The PDK used here is ASAP7 with modified .lib files: the timing, capacitance and power values were changed, while the .lef, .gds and wire RC files are unchanged. All results below are for the modified .lib, and differ from what the original PDK gives.

===== src/rtl/qsys_event_irq.sv =====
// Event-to-interrupt block: per-channel edge/level capture into PENDING,
// Avalon-MM register file, and registered per-channel interrupt outputs.
//
// Parameters : NCH (event channels, 1..32), ID_VALUE (ID register contents)
// Ports      : csi_MCLK_clk          clock, rising edge
//              rsi_MRST_reset_n      synchronous active-low reset
//              coe_EVT_in            raw event lines [NCH-1:0]
//              avs_S1_*              Avalon-MM slave (address, read, write,
//                                    writedata, byteenable, readdata,
//                                    readdatavalid, waitrequest)
//              ins_EVENTS_irq        per-channel interrupt [NCH-1:0]
// Build macro: QSYS_EVENT_IRQ_SYNC_EN adds a two-flop input synchronizer.
module qsys_event_irq #(
    parameter int          NCH      = 10,
    parameter logic [31:0] ID_VALUE = 32'h51A0_0001
) (
    input  logic           csi_MCLK_clk,
    input  logic           rsi_MRST_reset_n,
    input  logic [NCH-1:0] coe_EVT_in,
    input  logic [2:0]     avs_S1_address,
    input  logic           avs_S1_read,
    input  logic           avs_S1_write,
    input  logic [31:0]    avs_S1_writedata,
    input  logic [3:0]     avs_S1_byteenable,
    output logic [31:0]    avs_S1_readdata,
    output logic           avs_S1_readdatavalid,
    output logic           avs_S1_waitrequest,
    output logic [NCH-1:0] ins_EVENTS_irq
);

    logic [NCH-1:0] pending;
    logic [NCH-1:0] enable;
    logic [NCH-1:0] mode;
    logic [NCH-1:0] polarity;
    logic [NCH-1:0] evt_s;
    logic [NCH-1:0] cond;
    logic [NCH-1:0] cond_d;
    logic [NCH-1:0] detect;
    logic [NCH-1:0] set_vec;
    logic [NCH-1:0] clr_vec;
    logic [NCH-1:0] bmask;
    logic [NCH-1:0] wdata;
    logic [31:0]    lane_mask;
    logic [31:0]    rdata;
    logic [31:0]    rdata_q;
    logic           rvalid_q;
    logic           supp;
    logic           rd_acc;
    logic           wr_pend;
    logic           wr_en;
    logic           wr_mode;
    logic           wr_pol;
    logic           wr_set;
    logic           unused_bits;

`ifdef QSYS_EVENT_IRQ_SYNC_EN
    logic [NCH-1:0] sync1;
    logic [NCH-1:0] sync2;

    always_ff @(posedge csi_MCLK_clk) begin
        if (!rsi_MRST_reset_n) begin
            sync1 <= '0;
            sync2 <= '0;
        end else begin
            sync1 <= coe_EVT_in;
            sync2 <= sync1;
        end
    end

    assign evt_s = sync2;
`else
    assign evt_s = coe_EVT_in;
`endif

    assign lane_mask = {{8{avs_S1_byteenable[3]}}, {8{avs_S1_byteenable[2]}},
                        {8{avs_S1_byteenable[1]}}, {8{avs_S1_byteenable[0]}}};
    assign bmask     = lane_mask[NCH-1:0];
    assign wdata     = avs_S1_writedata[NCH-1:0] & bmask;

    assign unused_bits = ^{avs_S1_writedata, lane_mask};

    // A read strobe that coincides with a write is discarded.
    assign rd_acc  = avs_S1_read && !avs_S1_write;
    assign wr_pend = avs_S1_write && (avs_S1_address == 3'd1);
    assign wr_en   = avs_S1_write && (avs_S1_address == 3'd2);
    assign wr_mode = avs_S1_write && (avs_S1_address == 3'd3);
    assign wr_pol  = avs_S1_write && (avs_S1_address == 3'd4);
    assign wr_set  = avs_S1_write && (avs_S1_address == 3'd5);

    assign cond = evt_s ^ polarity;

    // Edge detection is blanked for one cycle after reset release and after
    // any MODE/POLARITY write, so the delayed copy catches up first.
    assign detect  = (mode & cond) | (~mode & cond & ~cond_d & {NCH{~supp}});
    assign set_vec = detect | (wr_set ? wdata : '0);
    assign clr_vec = wr_pend ? wdata : '0;

    always_comb begin
        rdata = '0;
        unique case (avs_S1_address)
            3'd0:    rdata = 32'(cond);
            3'd1:    rdata = 32'(pending);
            3'd2:    rdata = 32'(enable);
            3'd3:    rdata = 32'(mode);
            3'd4:    rdata = 32'(polarity);
            3'd6:    rdata = ID_VALUE;
            default: rdata = '0;
        endcase
    end

    always_ff @(posedge csi_MCLK_clk) begin
        if (!rsi_MRST_reset_n) begin
            pending        <= '0;
            enable         <= '0;
            mode           <= '0;
            polarity       <= '0;
            cond_d         <= '0;
            supp           <= 1'b1;
            rdata_q        <= '0;
            rvalid_q       <= 1'b0;
            ins_EVENTS_irq <= '0;
        end else begin
            // Set wins over a same-cycle write-1-to-clear.
            pending  <= (pending & ~clr_vec) | set_vec;
            if (wr_en)
                enable <= (enable & ~bmask) | wdata;
            if (wr_mode)
                mode <= (mode & ~bmask) | wdata;
            if (wr_pol)
                polarity <= (polarity & ~bmask) | wdata;
            cond_d         <= cond;
            supp           <= wr_mode || wr_pol;
            rdata_q        <= rd_acc ? rdata : '0;
            rvalid_q       <= rd_acc;
            ins_EVENTS_irq <= pending & enable;
        end
    end

    // Gating with reset drops a response whose strobe preceded reset.
    assign avs_S1_readdatavalid = rvalid_q && rsi_MRST_reset_n;
    assign avs_S1_readdata      = rsi_MRST_reset_n ? rdata_q : '0;
    assign avs_S1_waitrequest   = 1'b0;

endmodule


===== config.mk =====
export PLATFORM = asap7
export DESIGN_NAME = qsys_event_irq
export DESIGN_NICKNAME = d
export VERILOG_FILES = /design/src/rtl/qsys_event_irq.sv
export SDC_FILE = /design/constraint.sdc
export NUM_CORES = 1
export LEC_CHECK = 0
export ABC_AREA = 1
export BUFFER_PORTS_ARGS = -buffer_cell BUFx2_ASAP7_75t_R
export CAP_MARGIN = 20
export CORE_MARGIN = 1.2
export CORE_UTILIZATION = 30
export CORNER = TC
export CTS_CLUSTER_SIZE = 8
export DETAILED_ROUTE_END_ITERATION = 7
export PLACE_DENSITY_LB_ADDON = 0.25
export REMOVE_ABC_BUFFERS = 1
export SYNTH_ARGS = -nofsm -noshare
export SYNTH_HDL_FRONTEND = slang
export SYNTH_SLANG_ARGS = --single-unit
export TC_NLDM_LIB_FILES = /design/modified/asap7sc7p5t_AO_RVT_TT_nldm_211120.lib /design/modified/asap7sc7p5t_INVBUF_RVT_TT_nldm_220122.lib /design/modified/asap7sc7p5t_OA_RVT_TT_nldm_211120.lib /design/modified/asap7sc7p5t_SIMPLE_RVT_TT_nldm_211120.lib /design/modified/asap7sc7p5t_SEQ_RVT_TT_nldm_220123.lib

===== constraint.sdc =====
# times in ps, capacitances in fF
create_clock -name csi_MCLK_clk -period 110 [get_ports csi_MCLK_clk]
set_clock_uncertainty 10 [all_clocks]
set_input_delay 5.5 -clock csi_MCLK_clk [delete_from_list [all_inputs] [get_ports csi_MCLK_clk]]
set_output_delay 5.5 -clock csi_MCLK_clk [all_outputs]
set_load 1 [all_outputs]

===== asap7_excerpts/config.mk =====
# Excerpt of asap7/config.mk
# The design's config.mk overrides what is set with ?=.
export DONT_USE_CELLS          = *x1p*_ASAP7* *xp*_ASAP7*
export DONT_USE_CELLS          += SDF* ICG*
export MIN_ROUTING_LAYER       ?= M2
export MIN_CLK_ROUTING_LAYER   ?= M4
export MAX_ROUTING_LAYER       ?= M7

===== asap7_excerpts/tech.lef =====
# Excerpt of asap7/lef/asap7_tech_1x_201209.lef
LAYER M1
  TYPE ROUTING ;
  DIRECTION VERTICAL ;
  PITCH 0.036 ;
  WIDTH 0.018 ;
END M1
LAYER M2
  TYPE ROUTING ;
  DIRECTION HORIZONTAL ;
  WIDTH 0.018 ;
  PITCH 0.045 0.036 ;
END M2
LAYER M3
  TYPE ROUTING ;
  DIRECTION VERTICAL ;
  PITCH 0.036 ;
  WIDTH 0.018 ;
END M3
LAYER M4
  TYPE ROUTING ;
  DIRECTION HORIZONTAL ;
  PITCH 0.048 ;
  WIDTH 0.024 ;
END M4
LAYER M5
  TYPE ROUTING ;
  DIRECTION VERTICAL ;
  PITCH 0.048 ;
  WIDTH 0.024 ;
END M5
LAYER M6
  TYPE ROUTING ;
  DIRECTION HORIZONTAL ;
  PITCH 0.064 ;
  WIDTH 0.032 ;
END M6
LAYER M7
  TYPE ROUTING ;
  DIRECTION VERTICAL ;
  PITCH 0.064 ;
  WIDTH 0.032 ;
  TYPE ROUTING ;
  DIRECTION VERTICAL ;
END M7
# Excerpt of asap7/lef/asap7sc7p5t_28_R_1x_220121a.lef
SITE asap7sc7p5t
  CLASS CORE ;
  SIZE 0.054 BY 0.270 ;
END asap7sc7p5t

===== asap7_excerpts/setRC.tcl =====
# Excerpt of asap7/setRC.tcl
# kohm/um and fF/um, for estimates until the routed wires are extracted.
set_layer_rc -layer M2 -resistance 4.62311E-02 -capacitance 1.84542E-01
set_layer_rc -layer M3 -resistance 3.63251E-02 -capacitance 1.53955E-01
set_layer_rc -layer M4 -resistance 2.03083E-02 -capacitance 1.89434E-01
set_layer_rc -layer M5 -resistance 1.93005E-02 -capacitance 1.71593E-01
set_layer_rc -layer M6 -resistance 1.18619E-02 -capacitance 1.76146E-01
set_layer_rc -layer M7 -resistance 1.25311E-02 -capacitance 1.47030E-01
set_wire_rc -signal -resistance 3.23151E-02 -capacitance 1.73323E-01
set_wire_rc -clock -resistance 5.13971E-02 -capacitance 1.44549E-01

===== asap7_excerpts/modified/cells.lib =====
/* modified .lib (not the original values) */
/* An excerpt, not the whole library; the values are the modified ones that the flow read. It holds,
   for a selection of cell families, the type with the most instances after synthesis (run 1). It
   also covers part of the worst setup path after layout (run 1). Delay tables are given for some
   arcs of that path, cut to the rows and columns near its slews and loads. The other tables are
   samples, cut to their first index points. Units and nominal conditions, the same in each file,
   are given once. Everything else is left out. */
/* /design/modified/asap7sc7p5t_AO_RVT_TT_nldm_211120.lib (modified) */
library (asap7sc7p5t_AO_RVT_TT_nldm_211120) {
  delay_model : table_lookup;
  capacitive_load_unit (1,ff);
  leakage_power_unit : "1pW";
  time_unit : "1ps";
  voltage_unit : "1V";
  nom_voltage : 0.7;
  lu_table_template (delay_template_7x7_x1) {
    variable_1 : input_net_transition;
    variable_2 : total_output_net_capacitance;
  }
  cell (AOI21x1_ASAP7_75t_R) {
    area : 0.11664;
    leakage_power () {
      value : 289.467;
    }
    pin (Y) {
      direction : output;
      function : "(!A1 * !B) + (!A2 * !B)";
      timing () {
        related_pin : "A2";
        timing_sense : negative_unate;
        timing_type : combinational;
        cell_fall (delay_template_7x7_x1) {
          index_1 ("10, 20");
          index_2 ("0.36, 0.72, 1.44");
          values ( \
            "6.24597, 7.12939, 8.79997", \
            "7.64988, 8.66227, 10.5555" \
          );
        }
      }
    }
    pin (A1) {
      direction : input;
      capacitance : 1.42403;
    }
    pin (A2) {
      direction : input;
      capacitance : 1.23301;
    }
    pin (B) {
      direction : input;
      capacitance : 1.45199;
    }
  }
}
/* /design/modified/asap7sc7p5t_INVBUF_RVT_TT_nldm_220122.lib (modified) */
library (asap7sc7p5t_INVBUF_RVT_TT_nldm_211120) {
  lu_table_template (delay_template_7x7_x1) {
    variable_1 : input_net_transition;
    variable_2 : total_output_net_capacitance;
  }
  cell (BUFx2_ASAP7_75t_R) {
    area : 0.0729;
    leakage_power () {
      value : 173.261;
    }
    pin (Y) {
      direction : output;
      function : "A";
    }
    pin (A) {
      direction : input;
      capacitance : 0.731962;
    }
  }
  cell (BUFx8_ASAP7_75t_R) {
    area : 0.17496;
    pin (Y) {
      direction : output;
      function : "A";
      timing () {
        related_pin : "A";
        timing_sense : positive_unate;
        timing_type : combinational;
        cell_rise (delay_template_7x7_x1) {
          index_1 ("20, 40");
          index_2 ("5.76, 11.52");
          values ( \
            "14.2771, 16.2526", \
            "17.6346, 19.5734" \
          );
        }
      }
    }
    pin (A) {
      direction : input;
      capacitance : 1.1673;
    }
  }
  cell (INVx1_ASAP7_75t_R) {
    area : 0.04374;
    leakage_power () {
      value : 106.41;
    }
    pin (Y) {
      direction : output;
      function : "!A";
      timing () {
        related_pin : "A";
        timing_sense : negative_unate;
        timing_type : combinational;
        cell_rise (delay_template_7x7_x1) {
          index_1 ("5, 10");
          index_2 ("0.72, 1.44, 2.88");
          values ( \
            "3.93708, 5.60951, 8.87803", \
            "4.95864, 6.62106, 9.86835" \
          );
        }
      }
    }
    pin (A) {
      direction : input;
      capacitance : 0.743914;
    }
  }
}
/* /design/modified/asap7sc7p5t_OA_RVT_TT_nldm_211120.lib (modified) */
library (asap7sc7p5t_OA_RVT_TT_nldm_211120) {
  lu_table_template (delay_template_7x7_x1) {
    variable_1 : input_net_transition;
    variable_2 : total_output_net_capacitance;
  }
  power_lut_template (power_template_7x7_x1) {
    variable_1 : input_transition_time;
    variable_2 : total_output_net_capacitance;
  }
  cell (OAI21x1_ASAP7_75t_R) {
    area : 0.11664;
    leakage_power () {
      value : 264.761;
    }
    pin (Y) {
      direction : output;
      function : "(!A1 * !A2) + (!B)";
      timing () {
        related_pin : "A2";
        timing_sense : negative_unate;
        timing_type : combinational;
        cell_rise (delay_template_7x7_x1) {
          index_1 ("5, 10, 20");
          index_2 ("0.72, 1.44");
          values ( \
            "5.99268, 7.63761", \
            "6.78072, 8.43024", \
            "8.21181, 9.98105" \
          );
        }
      }
      internal_power () {
        related_pin : "B";
        when : "(!A1 * A2)";
        rise_power (power_template_7x7_x1) {
          index_1 ("5, 10, 20");
          index_2 ("0.72, 1.44, 2.88");
          values ( \
            "0.333216, 0.336795, 0.342545", \
            "0.32351, 0.329991, 0.332347", \
            "0.319292, 0.321186, 0.328659" \
          );
        }
      }
    }
    pin (A1) {
      direction : input;
      capacitance : 1.23476;
    }
    pin (A2) {
      direction : input;
      capacitance : 1.05727;
    }
    pin (B) {
      direction : input;
      capacitance : 1.38827;
    }
  }
}
/* /design/modified/asap7sc7p5t_SIMPLE_RVT_TT_nldm_211120.lib (modified) */
library (asap7sc7p5t_SIMPLE_RVT_TT_nldm_211120) {
  lu_table_template (delay_template_7x7_x1) {
    variable_1 : input_net_transition;
    variable_2 : total_output_net_capacitance;
  }
  power_lut_template (power_template_7x7_x1) {
    variable_1 : input_transition_time;
    variable_2 : total_output_net_capacitance;
  }
  cell (AND3x1_ASAP7_75t_R) {
    area : 0.08748;
    leakage_power () {
      value : 143.079;
    }
    pin (Y) {
      direction : output;
      function : "(A * B * C)";
      timing () {
        related_pin : "A";
        timing_sense : positive_unate;
        timing_type : combinational;
        cell_rise (delay_template_7x7_x1) {
          index_1 ("5, 10, 20");
          index_2 ("0.72, 1.44, 2.88");
          values ( \
            "13.1419, 15.4114, 19.2925", \
            "13.9194, 16.2172, 20.0538", \
            "15.6391, 17.8708, 21.7452" \
          );
        }
      }
    }
    pin (A) {
      direction : input;
      capacitance : 0.57796;
    }
    pin (B) {
      direction : input;
      capacitance : 0.541955;
    }
    pin (C) {
      direction : input;
      capacitance : 0.541244;
    }
  }
  cell (NAND2x1_ASAP7_75t_R) {
    area : 0.08748;
    leakage_power () {
      value : 189.77;
    }
    pin (Y) {
      direction : output;
      function : "(!A) + (!B)";
      timing () {
        related_pin : "A";
        timing_sense : negative_unate;
        timing_type : combinational;
        cell_rise (delay_template_7x7_x1) {
          index_1 ("5, 10");
          index_2 ("0.72, 1.44");
          values ( \
            "6.74512, 8.67185", \
            "7.86013, 9.8501" \
          );
        }
      }
    }
    pin (A) {
      direction : input;
      capacitance : 1.40606;
    }
    pin (B) {
      direction : input;
      capacitance : 1.40627;
    }
  }
  cell (NOR2x1_ASAP7_75t_R) {
    area : 0.08748;
    leakage_power () {
      value : 105.861;
    }
    pin (Y) {
      direction : output;
      function : "(!A * !B)";
      timing () {
        related_pin : "B";
        timing_sense : negative_unate;
        timing_type : combinational;
        cell_fall (delay_template_7x7_x1) {
          index_1 ("5, 10, 20");
          index_2 ("0.72, 1.44, 2.88");
          values ( \
            "3.94185, 5.26497, 7.79413", \
            "4.80227, 6.1171, 8.71574", \
            "6.19151, 7.86207, 10.5295" \
          );
        }
      }
      internal_power () {
        related_pin : "B";
        rise_power (power_template_7x7_x1) {
          index_1 ("5, 10, 20");
          index_2 ("0.72, 1.44, 2.88");
          values ( \
            "0.269136, 0.27441, 0.2782", \
            "0.260603, 0.268719, 0.27097", \
            "0.254744, 0.259069, 0.263874" \
          );
        }
      }
    }
    pin (A) {
      direction : input;
      capacitance : 1.06144;
    }
    pin (B) {
      direction : input;
      capacitance : 1.07821;
    }
  }
  cell (OR3x1_ASAP7_75t_R) {
    area : 0.08748;
    leakage_power () {
      value : 221.282;
    }
    pin (Y) {
      direction : output;
      function : "(A) + (B) + (C)";
      timing () {
        related_pin : "A";
        timing_sense : positive_unate;
        timing_type : combinational;
        cell_rise (delay_template_7x7_x1) {
          index_1 ("5, 10, 20");
          index_2 ("0.72, 1.44, 2.88");
          values ( \
            "6.65235, 8.1825, 11.0904", \
            "7.4902, 9.01745, 11.9299", \
            "8.9277, 10.4587, 13.3743" \
          );
        }
      }
    }
    pin (A) {
      direction : input;
      capacitance : 0.692066;
    }
    pin (B) {
      direction : input;
      capacitance : 0.647083;
    }
    pin (C) {
      direction : input;
      capacitance : 0.647417;
    }
  }
  cell (TIELOx1_ASAP7_75t_R) {
    area : 0.04374;
    leakage_power () {
      value : 3.90719;
    }
    pin (L) {
      direction : output;
      function : "0";
    }
  }
  cell (XOR2x2_ASAP7_75t_R) {
    area : 0.16038;
    leakage_power () {
      value : 452.268;
    }
    pin (Y) {
      direction : output;
      function : "(A * !B) + (!A * B)";
      timing () {
        related_pin : "A";
        timing_sense : positive_unate;
        timing_type : combinational;
        when : "!B";
        cell_rise (delay_template_7x7_x1) {
          index_1 ("5, 10, 20");
          index_2 ("1.44, 2.88, 5.76");
          values ( \
            "12.7665, 14.9317, 18.6424", \
            "13.4351, 15.5987, 19.3094", \
            "14.6747, 16.8283, 20.526" \
          );
        }
      }
    }
    pin (A) {
      direction : input;
      capacitance : 0.939254;
    }
    pin (B) {
      direction : input;
      capacitance : 0.991472;
    }
  }
}
/* /design/modified/asap7sc7p5t_SEQ_RVT_TT_nldm_220123.lib (modified) */
library (asap7sc7p5t_SEQ_RVT_TT_nldm_220123) {
  lu_table_template (delay_template_7x7) {
    variable_1 : input_net_transition;
    variable_2 : total_output_net_capacitance;
  }
  power_lut_template (passive_power_template_7x1) {
    variable_1 : input_transition_time;
  }
  cell (DFFHQNx1_ASAP7_75t_R) {
    area : 0.2916;
    leakage_power () {
      value : 287.171;
    }
    pin (QN) {
      direction : output;
      function : "IQN";
      timing () {
        related_pin : "CLK";
        timing_sense : non_unate;
        timing_type : rising_edge;
        cell_rise (delay_template_7x7) {
          index_1 ("10, 20");
          index_2 ("1.44, 2.88");
          values ( \
            "47.6058, 54.6707", \
            "50.507, 57.5711" \
          );
        }
      }
    }
    pin (CLK) {
      direction : input;
      capacitance : 0.531704;
      internal_power () {
        when : "(!D * !QN)";
        fall_power (passive_power_template_7x1) {
          index_1 ("5, 10");
          values ( \
            "0.602529, 0.598925" \
          );
        }
      }
    }
    pin (D) {
      direction : input;
      capacitance : 0.625881;
    }
    ff (IQN,IQNN) {
      clocked_on : "CLK";
      next_state : "!D";
    }
  }
}

(results with the modified .lib)
== Yosys cells after proc, flatten, opt, wreduce, memory -nomap -nowiden ==
Index checks and enable logic that the tools add are counted.

* Bits in registers: 94
* Input bits: 53
* Output and inout port bits: 44
* Logic and storage cells: 52

* Equality and inequality tests: 6
* Multiplexer cells: 4
* Bitwise operators: 22
* Reductions and logical operators: 11

{| class="wikitable"
|+ Operator list
! kind !! count
|-
| one-hot mux 31 bit (6 select lines) || 1
|-
| AND 10 bit || 10
|-
| bitwise OR 10 bit || 6
|-
| NOT 10 bit || 4
|-
| two-way mux 32 bit || 1
|-
| two-way mux 10 bit || 2
|-
| XOR 10 bit || 1
|-
| equality test 3 bit (second input constant) || 3
|-
| logical AND 1 bit || 7
|-
| equality test 3 x 2 -> 1 bit (second input constant) || 2
|-
| equality test 3 x 1 -> 1 bit (second input constant) || 1
|-
| logical NOT 3 bit || 1
|-
| AND reduction 2 bit || 1
|-
| logical NOT 1 bit || 1
|-
| logical OR 1 bit || 1
|-
| NOT 1 bit || 1
|}

== Logic depth before layout (Yosys ltp) ==
Gate-level depths: netlist (run 1).

* Depth after elaboration: 7
* Gate-level depth with buffers: 8
* Mapped depth without buffers: 7

== Worst setup path before layout (run 1) ==
No wires, ideal clock.

* Path kind: register to register
* From: register supp
* To: register pending[1]
* Library setup time: 15.2 ps
* Arrival: 94.0 ps
* Data required time: 84.8 ps
* Slack: -9.2 ps
* Stages on the path, launching flop included: 6
* Path buffers: 1
* Path through: DFFHQNx1 BUFx2 AOI21x1 NOR2x1 NOR2x1 OAI21x1

* Word-level cells in the longest chain between the ends: 5

{| class="wikitable"
|+ RTL lines
! item !! line !! RTL
|-
| start: declaration || 47 || <nowiki>logic supp;</nowiki>
|-
| start signal: assignment || 132 || <nowiki>supp <= wr_mode || wr_pol;</nowiki>
|-
| NOT 1 bit || 94 || <nowiki>assign detect = (mode & cond) | (~mode & cond & ~cond_d & {NCH{~supp}});</nowiki>
|-
| AND 10 bit || 94 ||
|-
| bitwise OR 10 bit || 94 ||
|-
| bitwise OR 10 bit || 95 || <nowiki>assign set_vec = detect | (wr_set ? wdata : '0);</nowiki>
|-
| bitwise OR 10 bit || 124 || <nowiki>pending <= (pending & ~clr_vec) | set_vec;</nowiki>
|-
| end signal: assignment || 124 ||
|-
| end: declaration || 31 || <nowiki>logic [NCH-1:0] pending;</nowiki>
|}

No other way between the ends.
A chain may end at the register's enable or synchronous reset.

== Worst setup path after layout (run 1) ==
* From: register supp
* To: register pending[3]

Same word-level chain as after synthesis.

== Cells and area after synthesis (run 1), for the excerpt's cell types ==
{| class="wikitable"
|+ Cells by type
! cell type !! count !! area (um2)
|-
| NOR2x1 || 139 || 12.160
|-
| DFFHQNx1 || 73 || 21.287
|-
| OAI21x1 || 53 || 6.182
|-
| INVx1 || 45 || 1.968
|-
| BUFx2 || 33 || 2.406
|-
| AOI21x1 || 18 || 2.100
|-
| AND3x1 || 15 || 1.312
|-
| NAND2x1 || 13 || 1.137
|-
| XOR2x2 || 10 || 1.604
|-
| OR3x1 || 10 || 0.875
|-
| TIELOx1 || 1 || 0.044
|-
| other types (13) || 72 || 9.273
|-
| total || 482 || 60.347
|}

== Slew, load and delay along the final worst setup path (run 1) ==
With extracted wires. A load is pins plus wire; the timer also models wire resistance, so a delay can differ from the table's value at that load.

* Path kind: register to register
* Clock arrival at the launching flip-flop: 32.6 ps

{| class="wikitable"
|+ Arc by arc
! cell type !! arc !! transitions !! wire delay to the input (ps) !! slew at the input (ps) !! load (fF) !! arc delay (ps) !! arrival at the output (ps)
|-
| DFFHQNx1 || CLK to QN || rise to rise || 0.0 || 13.1 || 2.19 || 52.1 || 84.8
|-
| BUFx8 || A to Y || rise to rise || 0.2 || 28.2 || 10.85 || 16.2 || 101.1
|-
| AOI21x1 || A2 to Y || rise to fall || 3.2 || 14.9 || 1.17 || 9.0 || 113.3
|-
| NOR2x1 || A to Y || fall to rise || 0.1 || 12.4 || 1.30 || 7.4 || 120.8
|-
| NOR2x1 || B to Y || rise to fall || 0.1 || 8.5 || 1.27 || 5.5 || 126.4
|-
| OAI21x1 || A2 to Y || fall to rise || 0.2 || 7.5 || 0.89 || 6.8 || 133.3
|}

* Arrival: 133.4 ps
* Data required time: 122.8 ps
* Slack: -10.6 ps

(results with the modified .lib)
==> impl_metrics.yaml, run 1 <==
worst_hold_path:
  min_path_cells: 6
  min_from: "rsi_MRST_reset_n"
  min_to: "polarity[2]$_SDFFE_PN0P_"
  min-delay-path-class: "input port to flop"
critical_path:
  rr_endpoint: "pending[3]$_SDFF_PN0_"
  cp.arrival_ps: 133
  criticalPathCategory: "flop to flop"
  critPathLaunchType: "flop"
  cp_common_cell: "NOR2x1"
  path_max_fanout: 7
  timing.rr.start: "supp$_SDFF_PN1_"
  crit_slowest_cell: "DFFHQNx1"
  rrSetupSlack_ps: -11
  critPathCaptureType: "flop"
  worstPathRequired_ps: 123
  cp_slowest_stage_delay_ps: 52
  crit_chain: "BUFx8, AOI21x1, NOR2x1, NOR2x1, OAI21x1"
  reg2reg_depth: 5
timing:
  tightest_slew_ps: 48.2
  fin_crit_ps: 121
  rsz0062_at_grt: "yes"
  final.period_utilization_pct: 110
  worst_slack_ps: -10.6
  setup_viol_count_final: 34
  finalHoldViolCount: 0
  finalMaxSlewViolations: 0
  max_freq_mhz: 8290
  relSlewSlack_pct: 84.9
grt:
  grt_usage_pct: 6.64
  grt_pass1_wl_um: 2330
  grt-ovfl-total: 0
  grt_start_max_net_pins: 22
  grt_pass1_vias: 4728
job:
  cap_violations: 0
placed_design:
  gp_congestion: 0.536
  postPlaceCellArea_sq_um: 72.7
  dpl.hpwl_um: 1060
  io_buffers: 54
  dp_slack_ps: -12.7
outcome:
  failed_checks: "setup timing"
  status: "finished with violations"
die:
  rows: 51
  coreArea_sq_um: 194
  die-area_sq_um: 275
  initial_utilization_pct: 31.1
  die_h_um: 16.6
  io_pins: 97
  die_w_um: 16.6
finish:
  areaGrowthSynthToFinish_pct: 39.0
  layout-drive-gt1-share_pct: 43.7
  diodes: 0
  final_area_sq_um: 83.9
  nNetsFinal: 778
synthesis:
  synth_largest_area_cell: "DFFHQNx1"
  synthArstFlopShare_pct: 0
  syn_inst: 482
  ys_seq_elements: 73
  synthTopCellsByArea: "DFFHQNx1 (35%), NOR2x1 (20%), OAI21x1 (10%)"
  yosysMostFrequentCell: "NOR2x1"
  synth_top_cell_area_share_pct: 35.3
  synth_cell_type_count: 24
  synth_seq_area_share_pct: 35.3
  yosysWarnings: 1
  synth_ff_type: "DFFHQNx1"
  netlist_area_sq_um: 60.3
  syn_area_per_cell_sq_um: 0.125
  ys_top_cells_by_count: "NOR2x1 (139), DFFHQNx1 (73), OAI21x1 (53)"
clock_tree:
  root_buffer: "BUFx4"
  htree_num_levels: 3
  cts-buffers-inserted: 9
  cts_tree: "done"
  clockBufferDepth: 2
  clkLatencyLatePin_ps: 34
  cts.clk_slew.worst_paths_ps: 14
  cts.sinks: 73
power:
  power_density_nw_per_um2: 24100
  peakVddDrop_mv: 5.91
  leakage_nw: 109
  total_power_mw: 2.02
drt:
  vias: 4760
  wl_per_cell_um: 1.74
  drc_errors: 0
  drtAntennaViolNets: 0
  viasPerCell: 5.72
  dr.pass1.iters: 3
  wl_um: 1450
  drt_iter0_drc: 64
==> routing by layer <==
metal | vias to the layer above | global-route usage, % | wire length, um
M6 | 0 | 0 | 0
M4 | 56 | 1.67 | 94
M7 | - | 0 | 0
M5 | 0 | 2.11 | 50
M1 | 1949 | - | -
M2 | 2540 | 14.8 | 603
M3 | 215 | 13.5 | 700
==> state kept, by name (all words and copies together) (netlist names) <==
| signal | flops |
|---|---|
| pending | 10 |
| ins_EVENTS_irq | 10 |
| mode | 10 |
| rvalid_q | 1 |
| supp | 1 |
| polarity | 10 |
| enable | 10 |
| rdata_q | 11 |
| cond_d | 10 |
==> power by group <==
group | internal, mW | switching (mW)
registers | 0.867 | 0.0212
logic | 0.236 | 0.219
clock network | 0.349 | 0.329
==> placed cells by master (no fill, tap or decap) <==
| cell | netlist | final |
|---|---|---|
| XOR2x2 | 10 | 10 |
| INVx4 | 0 | 3 |
| INVx2 | 3 | 3 |
| BUFx8 | 0 | 3 |
| NOR2x1 | 139 | 138 |
| BUFx2 | 33 | 149 |
| AND2x2 | 14 | 14 |
| AOI21x1 | 18 | 18 |
| NOR3x1 | 27 | 27 |
| INVx1 | 45 | 45 |
| INVx3 | 1 | 1 |
| TIELOx1 | 1 | 18 |
| OAI22x1 | 2 | 2 |
| NAND2x1 | 13 | 13 |
| OR4x1 | 1 | 1 |
| NOR2x2 | 9 | 10 |
| OR2x2 | 1 | 1 |
| DFFHQNx1 | 73 | 73 |
| BUFx6f | 5 | 21 |
| BUFx4 | 0 | 9 |
| INVx8 | 1 | 1 |
| OR3x2 | 0 | 2 |
| OR3x1 | 10 | 8 |
| INVx5 | 1 | 1 |
| OAI21x1 | 53 | 53 |
| AND3x1 | 15 | 15 |
| BUFx3 | 4 | 91 |
==> worst max-delay path: cells and delay by family, from the launching register on <==
family,cells,cell delay (ps)
flip-flops,1,52
AND/OR/NAND/NOR,2,13
AO/OA/AOI/OAI,2,16
buffers and inverters,1,16
==> how the worst max path moves through the flow <==
stage | startpoint | slack, ps | end
2_1_floorplan | supp$_SDFF_PN1_ | -49 | pending[0]$_SDFF_PN0_
3_3_place_gp | supp$_SDFF_PN1_ | -10 | pending[7]$_SDFF_PN0_
3_5_place_dp | supp$_SDFF_PN1_ | -13 | pending[7]$_SDFF_PN0_
4_1_cts | rdata_q[28]$_SDFF_PN0_ | -12 | avs_S1_readdata[30]
5_1_grt | rdata_q[28]$_SDFF_PN0_ | -16 | avs_S1_readdata[24]
6_report | supp$_SDFF_PN1_ | -11 | pending[3]$_SDFF_PN0_
==> what timing repair did <==
action,in CTS,in global routing
setup endpoints to repair,40,56
setup buffers,3,2
endpoints found under the hold margin,63,3
gates resized for setup,16,11
pin swaps,64,16
hold buffers,120,3
==> layout make-up <==
cell class,count,area [sq um]
multi-input cells,312,32.8
clock buffers,13,1.49
clock inverters,3,0.262
inverters,51,2.46
tie cells,18,0.787
fillers,1035,110
flip-flops and latches,73,21.3
repair buffers,260,21.8
well taps,102,2.97
==> metrics by stage <==
stage / setup TNS, ps / std cells / utilization, % / hold WS [ps]
after floorplan: -682 / 454 / - / -7.89
after global placement: -285 / 696 / 37.5 / 7.34
after detailed placement: -298 / 696 / 37.5 / 7.36
after CTS: -202 / 835 / 43.2 / 0.00592
after global routing: -332 / 832 / 43.2 / 0.986
final: -169 / 832 / 43.2 / 0.751
==> cell families (layout without fill, tap and decap cells) <==
kind of cell	after synthesis	in the layout	share of synthesized area (%)
buffers and inverters	96	327	10.4
AOI/OAI and AO/OA	73	73	14.2
and+or+nand+nor	229	229	37.4
other	1	18	0.0725
DFF	73	73	35.3
xor gates and xnor gates	10	10	2.66
(Power assumes the default switching activity.)
==> inputs of run 2 (changes only) <==
CTS_BUF_LIST = BUFx4_ASAP7_75t_R BUFx8_ASAP7_75t_R   (was default)
(results with the modified .lib)
==> impl_metrics.yaml, run 2 (synthesized netlist as in run 1, its figures left out) <==
drt:
  drt_iter0_drc: 72
  wl_um: 1440
  dr.pass1.iters: 4
  drt-m2-wl_um: 601
  drtAntennaViolNets: 0
  wl_m3_um: 695
  routed-wl-m4_um: 93
  drc_errors: 0
  wl_per_cell_um: 1.74
  vias: 4692
  viasPerCell: 5.65
die:
  rows: 51
  initial_utilization_pct: 31.1
  die_w_um: 16.6
  die-area_sq_um: 275
  die_h_um: 16.6
  coreArea_sq_um: 194
  io_pins: 97
job:
  cap_violations: 0
power:
  total_power_mw: 2.00
  pwr-share-seq_pct: 44.4
  clkPwrFrac_pct: 32.9
  p_sw_share_pct: 28.4
  peakVddDrop_mv: 5.85
  intPower_mw: 1.43
  pwr-share-comb_pct: 22.7
  leakage_nw: 109
  p_sw_uw: 567
  power_density_nw_per_um2: 23900
critical_path:
  critPathLaunchType: "flop"
  criticalPathCategory: "flop to output pin"
  worstPathRequired_ps: 95
  critPathCaptureType: "output pin"
  reg2reg_depth: 5
  timing.rr.start: "supp$_SDFF_PN1_"
  cp.arrival_ps: 104
  path_max_fanout: 5
  cp-startpoint: "rdata_q[28]$_SDFF_PN0_"
clock_tree:
  clkLatencyLatePin_ps: 33
  cts-buffers-inserted: 9
  htree_num_levels: 3
  clockBufferDepth: 2
  cts.clk_slew.worst_paths_ps: 13
  cts_tree: "done"
  root_buffer: "BUFx4"
  cts.sinks: 73
finish:
  areaGrowthSynthToFinish_pct: 38.7
  largest_register_ffs: 11
  final_cell_mix: "BUFx2 (146), NOR2x1 (138), BUFx3 (91), DFFHQNx1 (73), OAI21x1 (53)"
  nNetsFinal: 776
  diodes: 0
  layout_commonest_cell: "BUFx2"
  top_register: "rdata_q"
  n_fill_cell: 1033
  layout-drive-gt1-share_pct: 43.5
grt:
  grt_usage_pct: 6.61
  grt_pass1_vias: 4724
  grt-ovfl-total: 0
  grt_pass1_wl_um: 2320
  grt_start_max_net_pins: 22
worst_hold_path:
  min-delay-path-class: "input port to flop"
  min_from: "avs_S1_byteenable[1]"
  min_path_cells: 7
timing:
  fin_crit_ps: 120
  rsz0062_at_grt: "yes"
  tightest_slew_ps: 50.2
  max_freq_mhz: 8330
  final.period_utilization_pct: 109
  finalMaxSlewViolations: 0
  setup_viol_count_final: 32
  relSlewSlack_pct: 84.3
  worst_slack_ps: -9.99
  finalHoldViolCount: 0
  whs_ps: 0.170
placed_design:
  dp_slack_ps: -12.7
  io_buffers: 54
  gp_congestion: 0.536
  dpl.hpwl_um: 1060
outcome:
  failed_checks: "setup timing"
  status: "finished with violations"
==> run 2: cell count changes in the layout (fill, tap and decap cells not counted) <==
cell,delta
BUFx6f,-1
BUFx4,+1
INVx2,+1
BUFx2,-3
==> run 2: path summary, 6_finish.rpt <==
check | slack [ps] | endpoint
max | -10 | avs_S1_readdata[24]
min | 0.2 | mode[9]$_SDFFE_PN0P_
max reg2reg | -9 | pending[3]$_SDFF_PN0_
min reg2reg | 41 | ins_EVENTS_irq[0]$_SDFF_PN0_
==> run 2: layer usage <==
layer / part of all wire, % / up-vias / global-route usage [%]
M1: - / 1945 / -
M2: 42 / 2488 / 14.8
M3: 48 / 200 / 13.5
M4: 6.5 / 59 / 1.58
M5: 3.5 / 0 / 2.11
M6: 0 / 0 / 0
M7: 0 / - / 0
==> run 2: power by group through the flow <==
stage                     logic, mW  registers, mW  clock network, mW
after floorplan               0.185          0.914                  0
after global placement        0.359          0.912                  0
after detailed placement      0.360          0.912                  0
after CTS                     0.453          0.889              0.667
after global routing          0.473          0.889              0.692
final                         0.454          0.889              0.657
==> run 2: area by class of cell <==
| type | count | area (sq um) | area share (%) |
|---|---|---|---|
| Multi-Input combinational cell | 312 | 32.8 | 39.2 |
| Timing Repair Buffer | 258 | 21.7 | 25.9 |
| Sequential cell | 73 | 21.3 | 25.4 |
| Tap cell | 102 | 2.97 | 3.55 |
| Inverter | 51 | 2.46 | 2.94 |
| Clock buffer | 12 | 1.37 | 1.64 |
| Tie cell | 18 | 0.787 | 0.941 |
| Clock inverter | 4 | 0.321 | 0.383 |
==> run 2: repair_timing <==
| action | 4_1_cts | 5_1_grt |
|---|---|---|
| setup buffers | 3 | 2 |
| gates resized for setup | 15 | 12 |
| cloned | 0 | 0 |
| hold buffers | 118 | 2 |
| endpoints found under the setup margin | 39 | 55 |
| pin swaps | 64 | 15 |
| hold endpoints to repair | 63 | 3 |
==> run 2: metrics by stage <==
| step | utilization, % | TNS (ps) | std cells | instance area (sq um) |
|---|---|---|---|---|
| 2_1_floorplan | - | -682 | 454 | 57.3 |
| 3_3_place_gp | 37.5 | -285 | 696 | 72.7 |
| 3_5_place_dp | 37.5 | -298 | 696 | 72.7 |
| 4_1_cts | 43.0 | -202 | 833 | 83.5 |
| 5_1_grt | 43.1 | -327 | 830 | 83.7 |
| 6_report | 43.1 | -162 | 830 | 83.7 |
==> run 2: critical path, cell delays in order (launching register included) <==
cell and delay [ps]:
DFFHQNx1 47, NOR2x1 12, BUFx2 12
==> inputs of run 3 (changes only) <==
CORE_ASPECT_RATIO = 1.5   (was default)
clock period = 120 ps   (was 110 ps; I/O delays follow)
(results with the modified .lib)
==> impl_metrics.yaml, run 3 (synthesized netlist as in run 1, its figures left out) <==
power:
  peakVddDrop_mv: 4.99
  clkPwrFrac_pct: 32.6
  pwr-share-comb_pct: 21.7
  power_density_nw_per_um2: 22200
  p_sw_share_pct: 28.7
  leakage_nw: 98.0
  pwr-share-seq_pct: 45.7
  p_sw_uw: 513
  intPower_mw: 1.27
worst_hold_path:
  min-delay-path-class: "input port to flop"
placed_design:
  dpl.hpwl_um: 1050
  io_buffers: 54
  dp_cells: 683
  dp_slack_ps: -4.45
  gp_congestion: 0.548
timing:
  relSlewSlack_pct: 85.7
  setup_viol_count_final: 0
  rsz0062_at_grt: "yes"
  finalMaxSlewViolations: 0
  tightest_slew_ps: 45.8
  finalHoldViolCount: 1
  final.period_utilization_pct: 99.3
  worst_slack_ps: 0.786
  whs_ps: -0.145
  max_freq_mhz: 8390
  fin_crit_ps: 119
die:
  initial_utilization_pct: 30.8
  die_w_um: 14.0
  die_h_um: 19.8
  die-area_sq_um: 276
  io_pins: 97
  rows: 63
  coreArea_sq_um: 196
clock_tree:
  clockBufferDepth: 2
  cts-buffers-inserted: 9
  htree_num_levels: 3
  cts.clk_slew.worst_paths_ps: 15
  postCtsSetupBuffers: 0
  cts.sinks: 73
  root_buffer: "BUFx4"
  clkLatencyLatePin_ps: 33
  cts_tree: "done"
grt:
  grt_usage_pct: 6.44
  grt_start_max_net_pins: 25
  grt_pass1_wl_um: 2200
  grt_pass1_vias: 4505
  grt-ovfl-total: 0
critical_path:
  critPathTopFamily: "buffers and inverters"
  worstPathRequired_ps: 104
  cp_slowest_stage_delay_ps: 17
  cp.arrival_ps: 103
  crit_chain: "BUFx2, BUFx2, BUFx2, BUFx3, INVx2, BUFx10, NOR2x1, BUFx2"
  crit_slowest_cell: "NOR2x1"
  critPathBufInv: 7
  cp_common_cell: "BUFx2"
  critPathCaptureType: "output pin"
  criticalPathCategory: "input port to output pin"
  path_max_fanout: 24
  critPathLaunchType: "input port"
drt:
  vias: 4435
  drt-m2-wl_um: 541
  wl_m3_um: 747
  dr.pass1.iters: 2
  drc_errors: 0
  drt_iter0_drc: 62
  routed-wl-m4_um: 69
  drtAntennaViolNets: 0
  wl_per_cell_um: 1.72
  wl_um: 1410
  viasPerCell: 5.41
finish:
  largest_register_ffs: 11
  areaGrowthSynthToFinish_pct: 33.3
  layout-drive-gt1-share_pct: 40.3
  fin_cells: 820
  diodes: 0
  nNetsFinal: 742
  final_cell_mix: "BUFx2 (175), NOR2x1 (139), DFFHQNx1 (73), OAI21x1 (53), INVx1 (45)"
  top_register: "rdata_q"
  utilization_pct: 41.1
  layout_commonest_cell: "BUFx2"
job:
  cap_violations: 0
outcome:
  failed_checks: "hold timing"
  status: "finished with violations"
[run 3: final cells by class]
cell class,count,area [sq um]
Clock buffer,11,1.27
Clock inverter,5,0.350
Fill cell,1003,115
Inverter,51,2.46
Multi-Input combinational cell,312,32.7
Sequential cell,73,21.3
Tap cell,126,3.67
Tie cell,18,0.787
Timing Repair Buffer,224,17.9
[run 3: path summary, 6_finish.rpt]
check	start	end	slack, ps	cells after the start
hold reg to reg	enable[0]$_SDFFE_PN0P_	ins_EVENTS_irq[0]$_SDFF_PN0_	41	2
setup reg to reg	supp$_SDFF_PN1_	pending[6]$_SDFF_PN0_	2	5
hold / removal	avs_S1_byteenable[0]	pending[7]$_SDFF_PN0_	-0.1	6
setup / recovery	rsi_MRST_reset_n	avs_S1_readdata[24]	0.8	8
[run 3: power by group through the flow]
stage / Sequential, mW / Combinational, mW / Clock [mW]
finish: 0.815 / 0.386 / 0.582
global route: 0.815 / 0.404 / 0.610
CTS: 0.816 / 0.388 / 0.588
detailed placement: 0.836 / 0.300 / 0
global placement: 0.836 / 0.299 / 0
floorplan: 0.838 / 0.170 / 0
[run 3: stage by stage]
step / total power [mW] / hold WS (ps) / area [sq um] / setup TNS (ps)
finish: 1.78 / -0.145 / 80.4 / 0
global route: 1.83 / 0.0262 / 80.4 / -20.1
CTS: 1.79 / 0.00937 / 80.4 / -1.94
detailed placement: 1.14 / 7.77 / 70.0 / -25.7
global placement: 1.14 / 7.96 / 70.0 / -22.8
floorplan: 1.01 / -7.39 / 57.3 / -412
[run 3: metal layers]
| layer | global-route usage [%] | part of all wire, % |
|---|---|---|
| M6 | 0 | 0 |
| M5 | 2.24 | 3.7 |
| M7 | 0 | 0 |
| M3 | 14.4 | 53 |
| M2 | 13.0 | 38 |
| M4 | 1.35 | 4.9 |
[run 3: tightest hold or removal path: cells and delay by family]
| family | cells | cell delay (ps) |
|---|---|---|
| AO/OA/AOI/OAI | 2 | 11 |
| AND/OR/NAND/NOR | 1 | 9 |
| buffers and inverters | 3 | 30 |
[run 3: what timing repair did]
action,CTS,global route
hold buffers,121,0
hold endpoints to repair,63,0
resized for setup,0,1
pin swaps,2,15
setup endpoints to repair,6,12
